===== src/rtl/register_writeback_queue_if.sv =====
// -----------------------------------------------------------------------------
// register_writeback_queue_if
//   Bundle of every non-clock/reset signal of register_writeback_queue.
//   master : producer/decode/register-file side (drives the i_* signals)
//   slave  : the writeback queue itself (drives the o_* signals)
//   Groups:
//     ALU result handshake   i_Alu_Valid/o_Alu_Ready/i_Alu_Addr/i_Alu_Data
//     Load result handshake  i_Load_Valid/o_Load_Ready/i_Load_Addr/i_Load_Data
//     Register file port     i_Write_Hold/o_Write_Enable/o_Write_Addr/o_Write_Data
//     Decode bypass lookups  i_Bypass_Addr_1/2, o_Bypass_Hit_1/2, o_Bypass_Data_1/2
//     Occupancy              o_Count
// -----------------------------------------------------------------------------
interface register_writeback_queue_if #(
   parameter int XLEN           = 32,
   parameter int REG_ADDR_WIDTH = 5,
   parameter int DEPTH          = 4
);
   localparam int CNT_W = $clog2(DEPTH + 1);

   logic                      i_Alu_Valid;
   logic                      o_Alu_Ready;
   logic [REG_ADDR_WIDTH-1:0] i_Alu_Addr;
   logic [XLEN-1:0]           i_Alu_Data;

   logic                      i_Load_Valid;
   logic                      o_Load_Ready;
   logic [REG_ADDR_WIDTH-1:0] i_Load_Addr;
   logic [XLEN-1:0]           i_Load_Data;

   logic                      i_Write_Hold;
   logic                      o_Write_Enable;
   logic [REG_ADDR_WIDTH-1:0] o_Write_Addr;
   logic [XLEN-1:0]           o_Write_Data;

   logic [REG_ADDR_WIDTH-1:0] i_Bypass_Addr_1;
   logic [REG_ADDR_WIDTH-1:0] i_Bypass_Addr_2;
   logic                      o_Bypass_Hit_1;
   logic                      o_Bypass_Hit_2;
   logic [XLEN-1:0]           o_Bypass_Data_1;
   logic [XLEN-1:0]           o_Bypass_Data_2;

   logic [CNT_W-1:0]          o_Count;

   modport master (
      output i_Alu_Valid, i_Alu_Addr, i_Alu_Data,
      output i_Load_Valid, i_Load_Addr, i_Load_Data,
      output i_Write_Hold,
      output i_Bypass_Addr_1, i_Bypass_Addr_2,
      input  o_Alu_Ready, o_Load_Ready,
      input  o_Write_Enable, o_Write_Addr, o_Write_Data,
      input  o_Bypass_Hit_1, o_Bypass_Hit_2, o_Bypass_Data_1, o_Bypass_Data_2,
      input  o_Count
   );

   modport slave (
      input  i_Alu_Valid, i_Alu_Addr, i_Alu_Data,
      input  i_Load_Valid, i_Load_Addr, i_Load_Data,
      input  i_Write_Hold,
      input  i_Bypass_Addr_1, i_Bypass_Addr_2,
      output o_Alu_Ready, o_Load_Ready,
      output o_Write_Enable, o_Write_Addr, o_Write_Data,
      output o_Bypass_Hit_1, o_Bypass_Hit_2, o_Bypass_Data_1, o_Bypass_Data_2,
      output o_Count
   );
endinterface


===== src/rtl/register_writeback_queue.sv =====
// -----------------------------------------------------------------------------
// register_writeback_queue
//   Write-side front end of the register file. ALU and load results arrive over
//   valid/ready handshakes, are buffered in a DEPTH-entry FIFO and drained one
//   per cycle into the single register-file write port. Two combinational
//   bypass lookups report the youngest queued value for a decode read address.
// Ports
//   i_Clock    : clock, all state on posedge
//   i_Reset_n  : asynchronous active-low reset
//   bus        : register_writeback_queue_if.slave (handshakes, write port,
//                bypass lookups, occupancy count)
// -----------------------------------------------------------------------------
module register_writeback_queue #(
   parameter int XLEN           = 32,
   parameter int REG_ADDR_WIDTH = 5,
   parameter int DEPTH          = 4
) (
   input logic                        i_Clock,
   input logic                        i_Reset_n,
   register_writeback_queue_if.slave  bus
);
   localparam int PTR_W = (DEPTH > 1) ? $clog2(DEPTH) : 1;
   localparam int CNT_W = $clog2(DEPTH + 1);

   logic [REG_ADDR_WIDTH-1:0] addr_mem_r [DEPTH];
   logic [XLEN-1:0]           data_mem_r [DEPTH];
   logic [PTR_W-1:0]          rd_ptr_r;
   logic [PTR_W-1:0]          wr_ptr_r;
   logic [CNT_W-1:0]          count_r;
   // 0 = load wins the next contested slot, 1 = ALU wins
   logic                      rr_alu_first_r;

   logic [CNT_W-1:0]          free_s;
   logic                      alu_ready_s;
   logic                      load_ready_s;
   logic                      alu_push_s;
   logic                      load_push_s;
   logic                      contest_s;
   logic                      pop_s;
   logic [PTR_W-1:0]          alu_slot_s;
   logic [PTR_W-1:0]          age_slot_s [DEPTH];
   logic [DEPTH-1:0]          match_1_s;
   logic [DEPTH-1:0]          match_2_s;
   logic                      bypass_hit_1_s;
   logic                      bypass_hit_2_s;
   logic [XLEN-1:0]           bypass_data_1_s;
   logic [XLEN-1:0]           bypass_data_2_s;

   // Free slots come from the registered count only: a same-cycle pop never
   // frees room for a same-cycle push, so pushes can never overrun.
   assign free_s = CNT_W'(DEPTH) - count_r;

   // Ready generation; each Ready looks only at the other source's Valid.
   always_comb begin
      alu_ready_s  = 1'b0;
      load_ready_s = 1'b0;
      if (free_s >= CNT_W'(2)) begin
         alu_ready_s  = 1'b1;
         load_ready_s = 1'b1;
      end else if (free_s == CNT_W'(1)) begin
         load_ready_s = !bus.i_Alu_Valid  || !rr_alu_first_r;
         alu_ready_s  = !bus.i_Load_Valid ||  rr_alu_first_r;
      end else begin
         alu_ready_s  = 1'b0;
         load_ready_s = 1'b0;
      end
   end

   // Writes to x0 complete the handshake but never occupy a slot.
   assign load_push_s = bus.i_Load_Valid && load_ready_s &&
                        (bus.i_Load_Addr != {REG_ADDR_WIDTH{1'b0}});
   assign alu_push_s  = bus.i_Alu_Valid && alu_ready_s &&
                        (bus.i_Alu_Addr != {REG_ADDR_WIDTH{1'b0}});
   assign contest_s   = (free_s == CNT_W'(1)) && bus.i_Load_Valid && bus.i_Alu_Valid;
   assign pop_s       = (count_r != {CNT_W{1'b0}}) && !bus.i_Write_Hold;
   // Load is the older of a same-cycle pair, so the ALU entry lands behind it.
   assign alu_slot_s  = wr_ptr_r + PTR_W'(load_push_s);

   assign bus.o_Alu_Ready    = alu_ready_s;
   assign bus.o_Load_Ready   = load_ready_s;
   assign bus.o_Write_Enable = pop_s;
   assign bus.o_Write_Addr   = addr_mem_r[rd_ptr_r];
   assign bus.o_Write_Data   = data_mem_r[rd_ptr_r];
   assign bus.o_Count        = count_r;
   assign bus.o_Bypass_Hit_1  = bypass_hit_1_s;
   assign bus.o_Bypass_Hit_2  = bypass_hit_2_s;
   assign bus.o_Bypass_Data_1 = bypass_data_1_s;
   assign bus.o_Bypass_Data_2 = bypass_data_2_s;

   // Physical slot of the i-th oldest entry (0 = head).
   always_comb begin
      for (int i = 0; i < DEPTH; i++) begin
         age_slot_s[i] = rd_ptr_r + PTR_W'(i);
      end
   end

   // Per-entry address matches for both lookups; x0 never matches.
   always_comb begin
      match_1_s = {DEPTH{1'b0}};
      match_2_s = {DEPTH{1'b0}};
      for (int i = 0; i < DEPTH; i++) begin
         match_1_s[i] = (CNT_W'(i) < count_r) &&
                        (bus.i_Bypass_Addr_1 != {REG_ADDR_WIDTH{1'b0}}) &&
                        (addr_mem_r[age_slot_s[i]] == bus.i_Bypass_Addr_1);
         match_2_s[i] = (CNT_W'(i) < count_r) &&
                        (bus.i_Bypass_Addr_2 != {REG_ADDR_WIDTH{1'b0}}) &&
                        (addr_mem_r[age_slot_s[i]] == bus.i_Bypass_Addr_2);
      end
   end

   // Youngest-wins select: walk oldest to youngest so later matches override.
   always_comb begin
      bypass_hit_1_s  = 1'b0;
      bypass_hit_2_s  = 1'b0;
      bypass_data_1_s = {XLEN{1'b0}};
      bypass_data_2_s = {XLEN{1'b0}};
      for (int i = 0; i < DEPTH; i++) begin
         bypass_hit_1_s  = bypass_hit_1_s | match_1_s[i];
         bypass_hit_2_s  = bypass_hit_2_s | match_2_s[i];
         bypass_data_1_s = match_1_s[i] ? data_mem_r[age_slot_s[i]] : bypass_data_1_s;
         bypass_data_2_s = match_2_s[i] ? data_mem_r[age_slot_s[i]] : bypass_data_2_s;
      end
   end

   // Queue storage, pointers, occupancy and round-robin state.
   always_ff @(posedge i_Clock or negedge i_Reset_n) begin
      if (!i_Reset_n) begin
         rd_ptr_r       <= {PTR_W{1'b0}};
         wr_ptr_r       <= {PTR_W{1'b0}};
         count_r        <= {CNT_W{1'b0}};
         rr_alu_first_r <= 1'b0;
         for (int i = 0; i < DEPTH; i++) begin
            addr_mem_r[i] <= {REG_ADDR_WIDTH{1'b0}};
            data_mem_r[i] <= {XLEN{1'b0}};
         end
      end else begin
         if (load_push_s) begin
            addr_mem_r[wr_ptr_r] <= bus.i_Load_Addr;
            data_mem_r[wr_ptr_r] <= bus.i_Load_Data;
         end
         if (alu_push_s) begin
            addr_mem_r[alu_slot_s] <= bus.i_Alu_Addr;
            data_mem_r[alu_slot_s] <= bus.i_Alu_Data;
         end
         wr_ptr_r <= wr_ptr_r + PTR_W'(load_push_s) + PTR_W'(alu_push_s);
         rd_ptr_r <= rd_ptr_r + PTR_W'(pop_s);
         count_r  <= count_r + CNT_W'(load_push_s) + CNT_W'(alu_push_s) - CNT_W'(pop_s);
         // After a contested grant the bit points at the loser; a discarded
         // x0 winner leaves the priority where it was.
         if (contest_s) begin
            if (rr_alu_first_r) begin
               if (alu_push_s) begin
                  rr_alu_first_r <= 1'b0;
               end
            end else begin
               if (load_push_s) begin
                  rr_alu_first_r <= 1'b1;
               end
            end
         end
      end
   end
endmodule


===== src/flat_wrapper.sv =====
// flat-port wrapper written by rule: the top's interface ports become plain ports
module register_writeback_queue_flat 
#(
   parameter int XLEN           = 32,
   parameter int REG_ADDR_WIDTH = 5,
   parameter int DEPTH          = 4
)
  (i_Clock, i_Reset_n, bus_i_Alu_Valid, bus_i_Alu_Addr, bus_i_Alu_Data, bus_i_Load_Valid, bus_i_Load_Addr, bus_i_Load_Data, bus_i_Write_Hold, bus_i_Bypass_Addr_1, bus_i_Bypass_Addr_2, bus_o_Alu_Ready, bus_o_Load_Ready, bus_o_Write_Enable, bus_o_Write_Addr, bus_o_Write_Data, bus_o_Bypass_Hit_1, bus_o_Bypass_Hit_2, bus_o_Bypass_Data_1, bus_o_Bypass_Data_2, bus_o_Count);
  register_writeback_queue_if #(.XLEN(XLEN), .REG_ADDR_WIDTH(REG_ADDR_WIDTH), .DEPTH(DEPTH)) bus_i ();
  input logic i_Clock;
  input logic i_Reset_n;
  input wire logic [$bits(bus_i.i_Alu_Valid)-1:0] bus_i_Alu_Valid;
  input wire logic [$bits(bus_i.i_Alu_Addr)-1:0] bus_i_Alu_Addr;
  input wire logic [$bits(bus_i.i_Alu_Data)-1:0] bus_i_Alu_Data;
  input wire logic [$bits(bus_i.i_Load_Valid)-1:0] bus_i_Load_Valid;
  input wire logic [$bits(bus_i.i_Load_Addr)-1:0] bus_i_Load_Addr;
  input wire logic [$bits(bus_i.i_Load_Data)-1:0] bus_i_Load_Data;
  input wire logic [$bits(bus_i.i_Write_Hold)-1:0] bus_i_Write_Hold;
  input wire logic [$bits(bus_i.i_Bypass_Addr_1)-1:0] bus_i_Bypass_Addr_1;
  input wire logic [$bits(bus_i.i_Bypass_Addr_2)-1:0] bus_i_Bypass_Addr_2;
  output wire logic [$bits(bus_i.o_Alu_Ready)-1:0] bus_o_Alu_Ready;
  output wire logic [$bits(bus_i.o_Load_Ready)-1:0] bus_o_Load_Ready;
  output wire logic [$bits(bus_i.o_Write_Enable)-1:0] bus_o_Write_Enable;
  output wire logic [$bits(bus_i.o_Write_Addr)-1:0] bus_o_Write_Addr;
  output wire logic [$bits(bus_i.o_Write_Data)-1:0] bus_o_Write_Data;
  output wire logic [$bits(bus_i.o_Bypass_Hit_1)-1:0] bus_o_Bypass_Hit_1;
  output wire logic [$bits(bus_i.o_Bypass_Hit_2)-1:0] bus_o_Bypass_Hit_2;
  output wire logic [$bits(bus_i.o_Bypass_Data_1)-1:0] bus_o_Bypass_Data_1;
  output wire logic [$bits(bus_i.o_Bypass_Data_2)-1:0] bus_o_Bypass_Data_2;
  output wire logic [$bits(bus_i.o_Count)-1:0] bus_o_Count;
  assign bus_i.i_Alu_Valid = bus_i_Alu_Valid;
  assign bus_i.i_Alu_Addr = bus_i_Alu_Addr;
  assign bus_i.i_Alu_Data = bus_i_Alu_Data;
  assign bus_i.i_Load_Valid = bus_i_Load_Valid;
  assign bus_i.i_Load_Addr = bus_i_Load_Addr;
  assign bus_i.i_Load_Data = bus_i_Load_Data;
  assign bus_i.i_Write_Hold = bus_i_Write_Hold;
  assign bus_i.i_Bypass_Addr_1 = bus_i_Bypass_Addr_1;
  assign bus_i.i_Bypass_Addr_2 = bus_i_Bypass_Addr_2;
  assign bus_o_Alu_Ready = bus_i.o_Alu_Ready;
  assign bus_o_Load_Ready = bus_i.o_Load_Ready;
  assign bus_o_Write_Enable = bus_i.o_Write_Enable;
  assign bus_o_Write_Addr = bus_i.o_Write_Addr;
  assign bus_o_Write_Data = bus_i.o_Write_Data;
  assign bus_o_Bypass_Hit_1 = bus_i.o_Bypass_Hit_1;
  assign bus_o_Bypass_Hit_2 = bus_i.o_Bypass_Hit_2;
  assign bus_o_Bypass_Data_1 = bus_i.o_Bypass_Data_1;
  assign bus_o_Bypass_Data_2 = bus_i.o_Bypass_Data_2;
  assign bus_o_Count = bus_i.o_Count;
  register_writeback_queue #(.XLEN(XLEN), .REG_ADDR_WIDTH(REG_ADDR_WIDTH), .DEPTH(DEPTH)) u_core (.i_Clock(i_Clock), .i_Reset_n(i_Reset_n), .bus(bus_i));
endmodule

===== config.mk =====
export PLATFORM = asap7
export DESIGN_NAME = register_writeback_queue_flat
export DESIGN_NICKNAME = d
export VERILOG_FILES = /design/src/rtl/register_writeback_queue_if.sv /design/src/rtl/register_writeback_queue.sv /design/src/flat_wrapper.sv
export SDC_FILE = /design/constraint.sdc
export NUM_CORES = 1
export LEC_CHECK = 0
export BUFFER_PORTS_ARGS = -buffer_cell BUFx3_ASAP7_75t_R
export CORE_MARGIN = 1.2
export CORE_UTILIZATION = 35
export CORNER = BC
export DETAILED_ROUTE_END_ITERATION = 6
export SLEW_MARGIN = 30
export SYNTH_ARGS = -nofsm -noshare
export SYNTH_HDL_FRONTEND = slang
export SYNTH_SLANG_ARGS = --single-unit

===== constraint.sdc =====
# times in ps, capacitances in fF
create_clock -name i_Clock -period 375 [get_ports i_Clock]
set_input_delay 75 -clock i_Clock [delete_from_list [all_inputs] [get_ports i_Clock]]
set_output_delay 75 -clock i_Clock [all_outputs]
set_load 1 [all_outputs]

Yosys cells after proc, flatten, opt, wreduce, memory -nomap -nowiden --
Cells that the tools add are included. W data, S select, Z words.
Operators by class: add/sub/neg operators 10, magnitude comparators 13, equality and inequality tests 9, mux-type cells 55, bitwise logic cells 12, reductions and logical operators 36
Operator list (number):
- $mux W32 | 18
- $bmux W32 S2 | 4
- $bwmux W128 | 2
- $mux W128 | 2
- $demux W32 S2 | 2
- $mux W5 | 10
- $bmux W5 S2 | 4
- $bwmux W20 | 2
- $eq A5 B5 Y1 | 8
- $mux W20 | 2
- $logic_and A1 B1 Y1 | 25
- $demux W5 S2 | 2
- $reduce_bool A5 Y1 | 4
- $ge A3 B3 Y1 const B | 6
- $not A2 Y3 | 6
- $mux W1 | 7
- $add A2 B1 Y2 | 3
- $add A3 B1 Y3 | 2
- $lt A1 B3 Y1 const A | 2
- $lt A2 B3 Y1 const A | 2
- $lt A3 B1 Y1 const B | 2
- $or A1 B1 Y1 | 6
- $add A2 B2 Y2 const B | 2
- $logic_not A1 Y1 | 4
- other kinds (7) | 8
Storage, ports and cells: register bits after elaboration 156, bits of input ports 89, output and inout bits 109, logic and storage cells 147

Depth between registers and ports, before layout --
depth in word-level cells 14, gate-level depth with buffers 12, depth with buffers taken out 9

Least setup slack after synthesis --
OpenSTA, ideal clock, no wires.
kind register to output, start register u_core.rd_ptr_r[1], end output port bus_o_Bypass_Data_1[2], data arrival time 273.5 ps, data required time 300.0 ps, slack 26.5 ps, cell stages (with the launch flop) 11, path buffers 3, path through DFFASRHQNx1 BUFx6f BUFx6f OA211x2 OA21x2 OR5x1 OR3x2 BUFx3 NAND2x1 AND4x1 OA31x2
Between the ends: cells in the longest elaborated chain, start to end 10, elaborated cells between the ends (all ways) 43
RTL lines:
- from (decl) | line register_writeback_queue.sv:27 | logic [PTR_W-1:0] rd_ptr_r;
- from (signal assigned) | line register_writeback_queue.sv:128 | rd_ptr_r <= {PTR_W{1'b0}};
- from (signal assigned) | line register_writeback_queue.sv:146 | rd_ptr_r <= rd_ptr_r + PTR_W'(pop_s);
- $add A2 B1 Y2 / $not A2 Y3 (equally long branches) | line register_writeback_queue.sv:93, register_writeback_queue.sv:104, register_writeback_queue.sv:120
- $not A2 Y3 (not written as such) / $bmux W5 S2 (equally long branches) | line register_writeback_queue.sv:104, register_writeback_queue.sv:120
- $bmux W5 S2 / $mux W5 (equally long branches) | line register_writeback_queue.sv:104 | (addr_mem_r[age_slot_s[i]] == bus.i_Bypass_Addr_1);
- $mux W5 (not written as such) | line register_writeback_queue.sv:104
- $mux W5 (not written as such) / $eq A5 B5 Y1 (equally long branches) | line register_writeback_queue.sv:104
- $eq A5 B5 Y1 / $logic_and A1 B1 Y1 (equally long branches) | line register_writeback_queue.sv:104, register_writeback_queue.sv:103
- $logic_and A1 B1 Y1 / $mux W32 (equally long branches) | line register_writeback_queue.sv:103, register_writeback_queue.sv:120
- $mux W32 (2 in a row) | line register_writeback_queue.sv:120 | bypass_data_1_s = match_1_s[i] ? data_mem_r[age_slot_s[i]] : bypass_data_1_s;
- $mux W32 * | line register_writeback_queue.sv:120
- to (decl) | line flat_wrapper.sv:28 | output wire logic [$bits(bus_i.o_Bypass_Data_1)-1:0] bus_o_Bypass_Data_1;
Mark *: on every way between the ends. The rest lies on a longest branch, timed or not. The select of a mux whose other input is x is not followed.

Worst setup path in the final report --
start register u_core.rd_ptr_r[1], end output port bus_o_Bypass_Data_1[20]
Same word-level chain as after synthesis.

==> key figures <==
STA
  – Final hold vios: 0
  – Fin. max-slew vios: 0
  – Final Critical Period: around 450 ps
  – Hold Slack: 17.1 ps
  – Max_slew headroom: 60.8%
  – Crit share post-route: 120%
  – RSZ-0062 raised after global routing: true
  – TNS Setup: -4055 ps
  – Setup-failing EPs final: 68
  – Post-route setup slack: -74.2 ps
  – Worst-Margin Slew: between 100 and 150 ps
  – Peak Freq: 2.23 GHz
  – Worst Skew: between 5 and 6 ps

Synthesis
  – Seq/Total Area, Yosys: 26.9%
  – Synth async-reset ratio: between 90% and 100%
  – Synth cell types: 43
  – Per-instance average area after synthesis: around 0.12 µm²
  – Syn Inst Count: approximately 1,800
  – Post-synthesis register bit count: about 160
  – Ys flop type: DFFASRHQNx1
  – Yosys warnings: 1
  – Area of the mapped netlist: ~220 µm²

Global routing
  – GRT overflow: 0
  – Largest net degree at the start of global routing: 84
  – GRT Overall Usage: 11.1%
  – Global-route wire length before repair: around 10,000 µm
  – Number of global-route vias before repair: ~17,000

Placed design
  – Post-DP HPWL: between 5000 and 6000 µm
  – GPL Wtd Cong: ~0.65
  – Pre-CTS setup slack: 0.889 ps
  – Port buffer count: 197
  – Placed cell count: 2,294

Detailed routing
  – Drt total wl: 7640 µm
  – Drt pass-1 iters: 5
  – Routed len/inst: 3.20 µm
  – Post-route ant nets: 0
  – Via/cell ratio: approximately 8.7
  – Vias: slightly above 20,000
  – DRC: 0
  – Initial drt markers: 672

Layout
  – Fin cells: ~2,400
  – Area Growth Syn to Fin: 21.5%
  – Share of post-route cells with drive strength above 1: approximately two fifths
  – Seq. cell area: just under 60 µm²
  – Area occupied by multi-input gates: 141 µm²
  – Diodes inserted: 0
  – Fin nets: between 2,000 and 2,500
  – Fill count: 3,086

Clock tree
  – Root buf cell: BUFx8
  – CTS tree: done
  – Sink Count: between 150 and 200
  – Post-CTS Hold Fix Bufs: 0
  – H-Tree Level Count: 4
  – Clk slew on worst S/H paths: between 10 and 15 ps
  – Cts bufs inserted: 17
  – CTS Buffer Depth: 2
  – Later-pin clock latency in the skew report: 60 ps

Floorplanning
  – Core area: around 620 µm²
  – Die area: between 700 and 800 µm²
  – Die Y: between 20 and 30 µm
  – Initial Util: 35.4%
  – Site Rows: between 90 and 100
  – Die Width: between 20 and 30 µm
  – IO Pins: about 200

Critical path
  – FF-to-FF path depth: 9
  – CP endpoint kind: output port
  – Worst Setup Path Type: reg2out
  – CP Launch Type: register
  – Crit path max fanout: 25
  – Worst r2r src: u_core.bus.o_Count[2]
  – Reg2Reg Capture Point: u_core.data_mem_r[116]
  – Crit path arrival time: approximately 370 ps
  – Register-to-register setup slack: just under 40 ps
  – Required time worst endpoint: roughly 300 ps

Run status
  – Status: complete, but fails checks
  – Failing checks: setup timing

Pwr
  – Power, Total: ~0.0089 W
  – Cell Pwr Density: approximately 33,000 nW/µm²
  – Leakage power: roughly 160 nW
  – Worst VDD drop: slightly above 8000 µV

Run
  – Max Cap Viol: 0

Min path
  – Min-delay worst type: in2async
[critical path, stage by stage, from the launching register on]
cell         delay (ps)
DFFASRHQNx1          54
BUFx3                20
BUFx6f               15
NAND2x1               8
OA211x2              29
AOI21x1              16
XNOR2x2              27
OR5x1                39
NOR2x2               14
BUFx12f              16
AO21x1               24
OA22x2               18
BUFx3                12
[layer usage]
metal  vias to the layer above  global-route usage (%)  wire, µm
M7                           -                       0         0
M6                           0                       0         0
M5                           4                    2.94       290
M4                         229                    4.65      1210
M3                        2080                    18.3      3200
M2                       11222                    29.0      2940
M1                        7180                       -         -
[placed cells by master (no fill, tap or decap), types with 9 or more instances in the layout]
cell type and count:
OA21x2 49, AND3x1 15, AO21x1 315, XNOR2x2 27
AO22x1 77, NAND2x1 123, AND2x2 26, BUFx16f 20
BUFx6f 60, XOR2x2 18, OAI21x1 12, AO21x2 20
AO221x1 77, INVx1 160, DFFASRHQNx1 156, NOR2x1 117
OR2x2 65, TIEHIx1 156, OR3x1 46, BUFx3 276
OA22x2 58, OA211x2 147, AOI21x1 17, AND4x1 62
NAND2x2 9, BUFx12f 10
[cell type report]
cell class	instances	area share (%)
inverter	164	2.73
sequential	156	22.1
clock inverter	14	1.04
clock buffer	18	2.05
timing repair buffer	368	14.7
tie	156	2.55
multi-input combinational	1326	52.8
tap	184	2.01
[where the power goes]
part | internal [W] | switching (W) | total [W] | leakage, nW
clock | 0.000451 | 0.000329 | 0.000779 | 6.74
sequential | 0.00109 | 0.000364 | 0.00146 | 17.9
combinational | 0.00348 | 0.00322 | 0.00669 | 137
total | 0.00502 | 0.00391 | 0.00893 | 161
[Yosys cell counts (2+ instances only)]
cell	n	share of area, %
NOR2x1	120	4.8
INVx2	2	0.053
OR4x1	5	0.23
AO221x1	77	5.1
BUFx6f	4	0.27
OAI21x1	12	0.64
OR2x2	66	2.6
BUFx3	23	0.91
OA21x2	49	2.3
OR3x1	46	1.8
AOI22x1	2	0.13
NAND2x1	131	5.2
AO211x2	2	0.21
DFFASRHQNx1	156	27
AO21x1	335	13
INVx1	161	3.2
AND3x1	15	0.60
AND2x2	27	1.1
XOR2x2	18	1.3
AOI211x1	5	0.40
NOR3x1	5	0.36
FAx1	2	0.19
OA22x2	58	3.8
OR5x1	9	0.48
OA211x2	147	7.8
AOI21x1	17	0.90
BUFx2	152	5.0
XNOR2x2	27	2.0
AO22x1	78	4.7
AND4x1	62	2.9
[worst max path at each step]
stage,start,endpoint,slack (ps),cells past startpoint
5_1_grt,u_core.rd_ptr_r[1],bus_o_Bypass_Data_1[20],-79,12
3_3_place_gp,bus_i_Bypass_Addr_1[3],bus_o_Bypass_Data_1[2],4,11
6_report,u_core.rd_ptr_r[1],bus_o_Bypass_Data_1[20],-74,12
2_1_floorplan,u_core.rd_ptr_r[1],bus_o_Bypass_Data_1[2],26,10
4_1_cts,u_core.rd_ptr_r[1],bus_o_Bypass_Data_1[15],-59,11
3_5_place_dp,u_core.rd_ptr_r[0],bus_o_Bypass_Data_1[18],0.9,10
[metrics by stage]
step	util, %	instance area (µm²)
after detailed placement	39.9	248
after CTS	41.6	258
after global routing	43.0	267
after floorplan	-	227
after global placement	39.9	248
final	43.0	267
[cells by family (layout without fill, tap and decap cells)]
| logic type | count (synthesis) | after routing | synth area share, % |
|---|---|---|---|
| adders and majority gates | 3 | 3 | 0.245 |
| xor gates and xnor gates | 46 | 46 | 3.36 |
| AOI/OAI and AO/OA | 786 | 786 | 39.6 |
| and+or+nand+nor | 491 | 491 | 20.4 |
| DFF | 156 | 156 | 26.9 |
| buffers and inverters | 343 | 564 | 9.51 |
| other | 1 | 156 | 0.0199 |
[repair_timing]
item | in CTS | in global routing
resized for setup | 30 | 105
pin swaps | 9 | 26
hold endpoints to repair | 0 | 0
setup buffers | 8 | 26
endpoints found under the setup margin | 83 | 95
gates cloned | 4 | 24
[state kept, by name (all words and copies together), names as in the netlist]
register	cells
u_core.rr_alu_first_r	1
u_core.bus.o_Count	3
u_core.rd_ptr_r	2
u_core.addr_mem_r	20
u_core.wr_ptr_r	2
u_core.data_mem_r	128
Note: power is estimated with default switching activity, not from simulation.
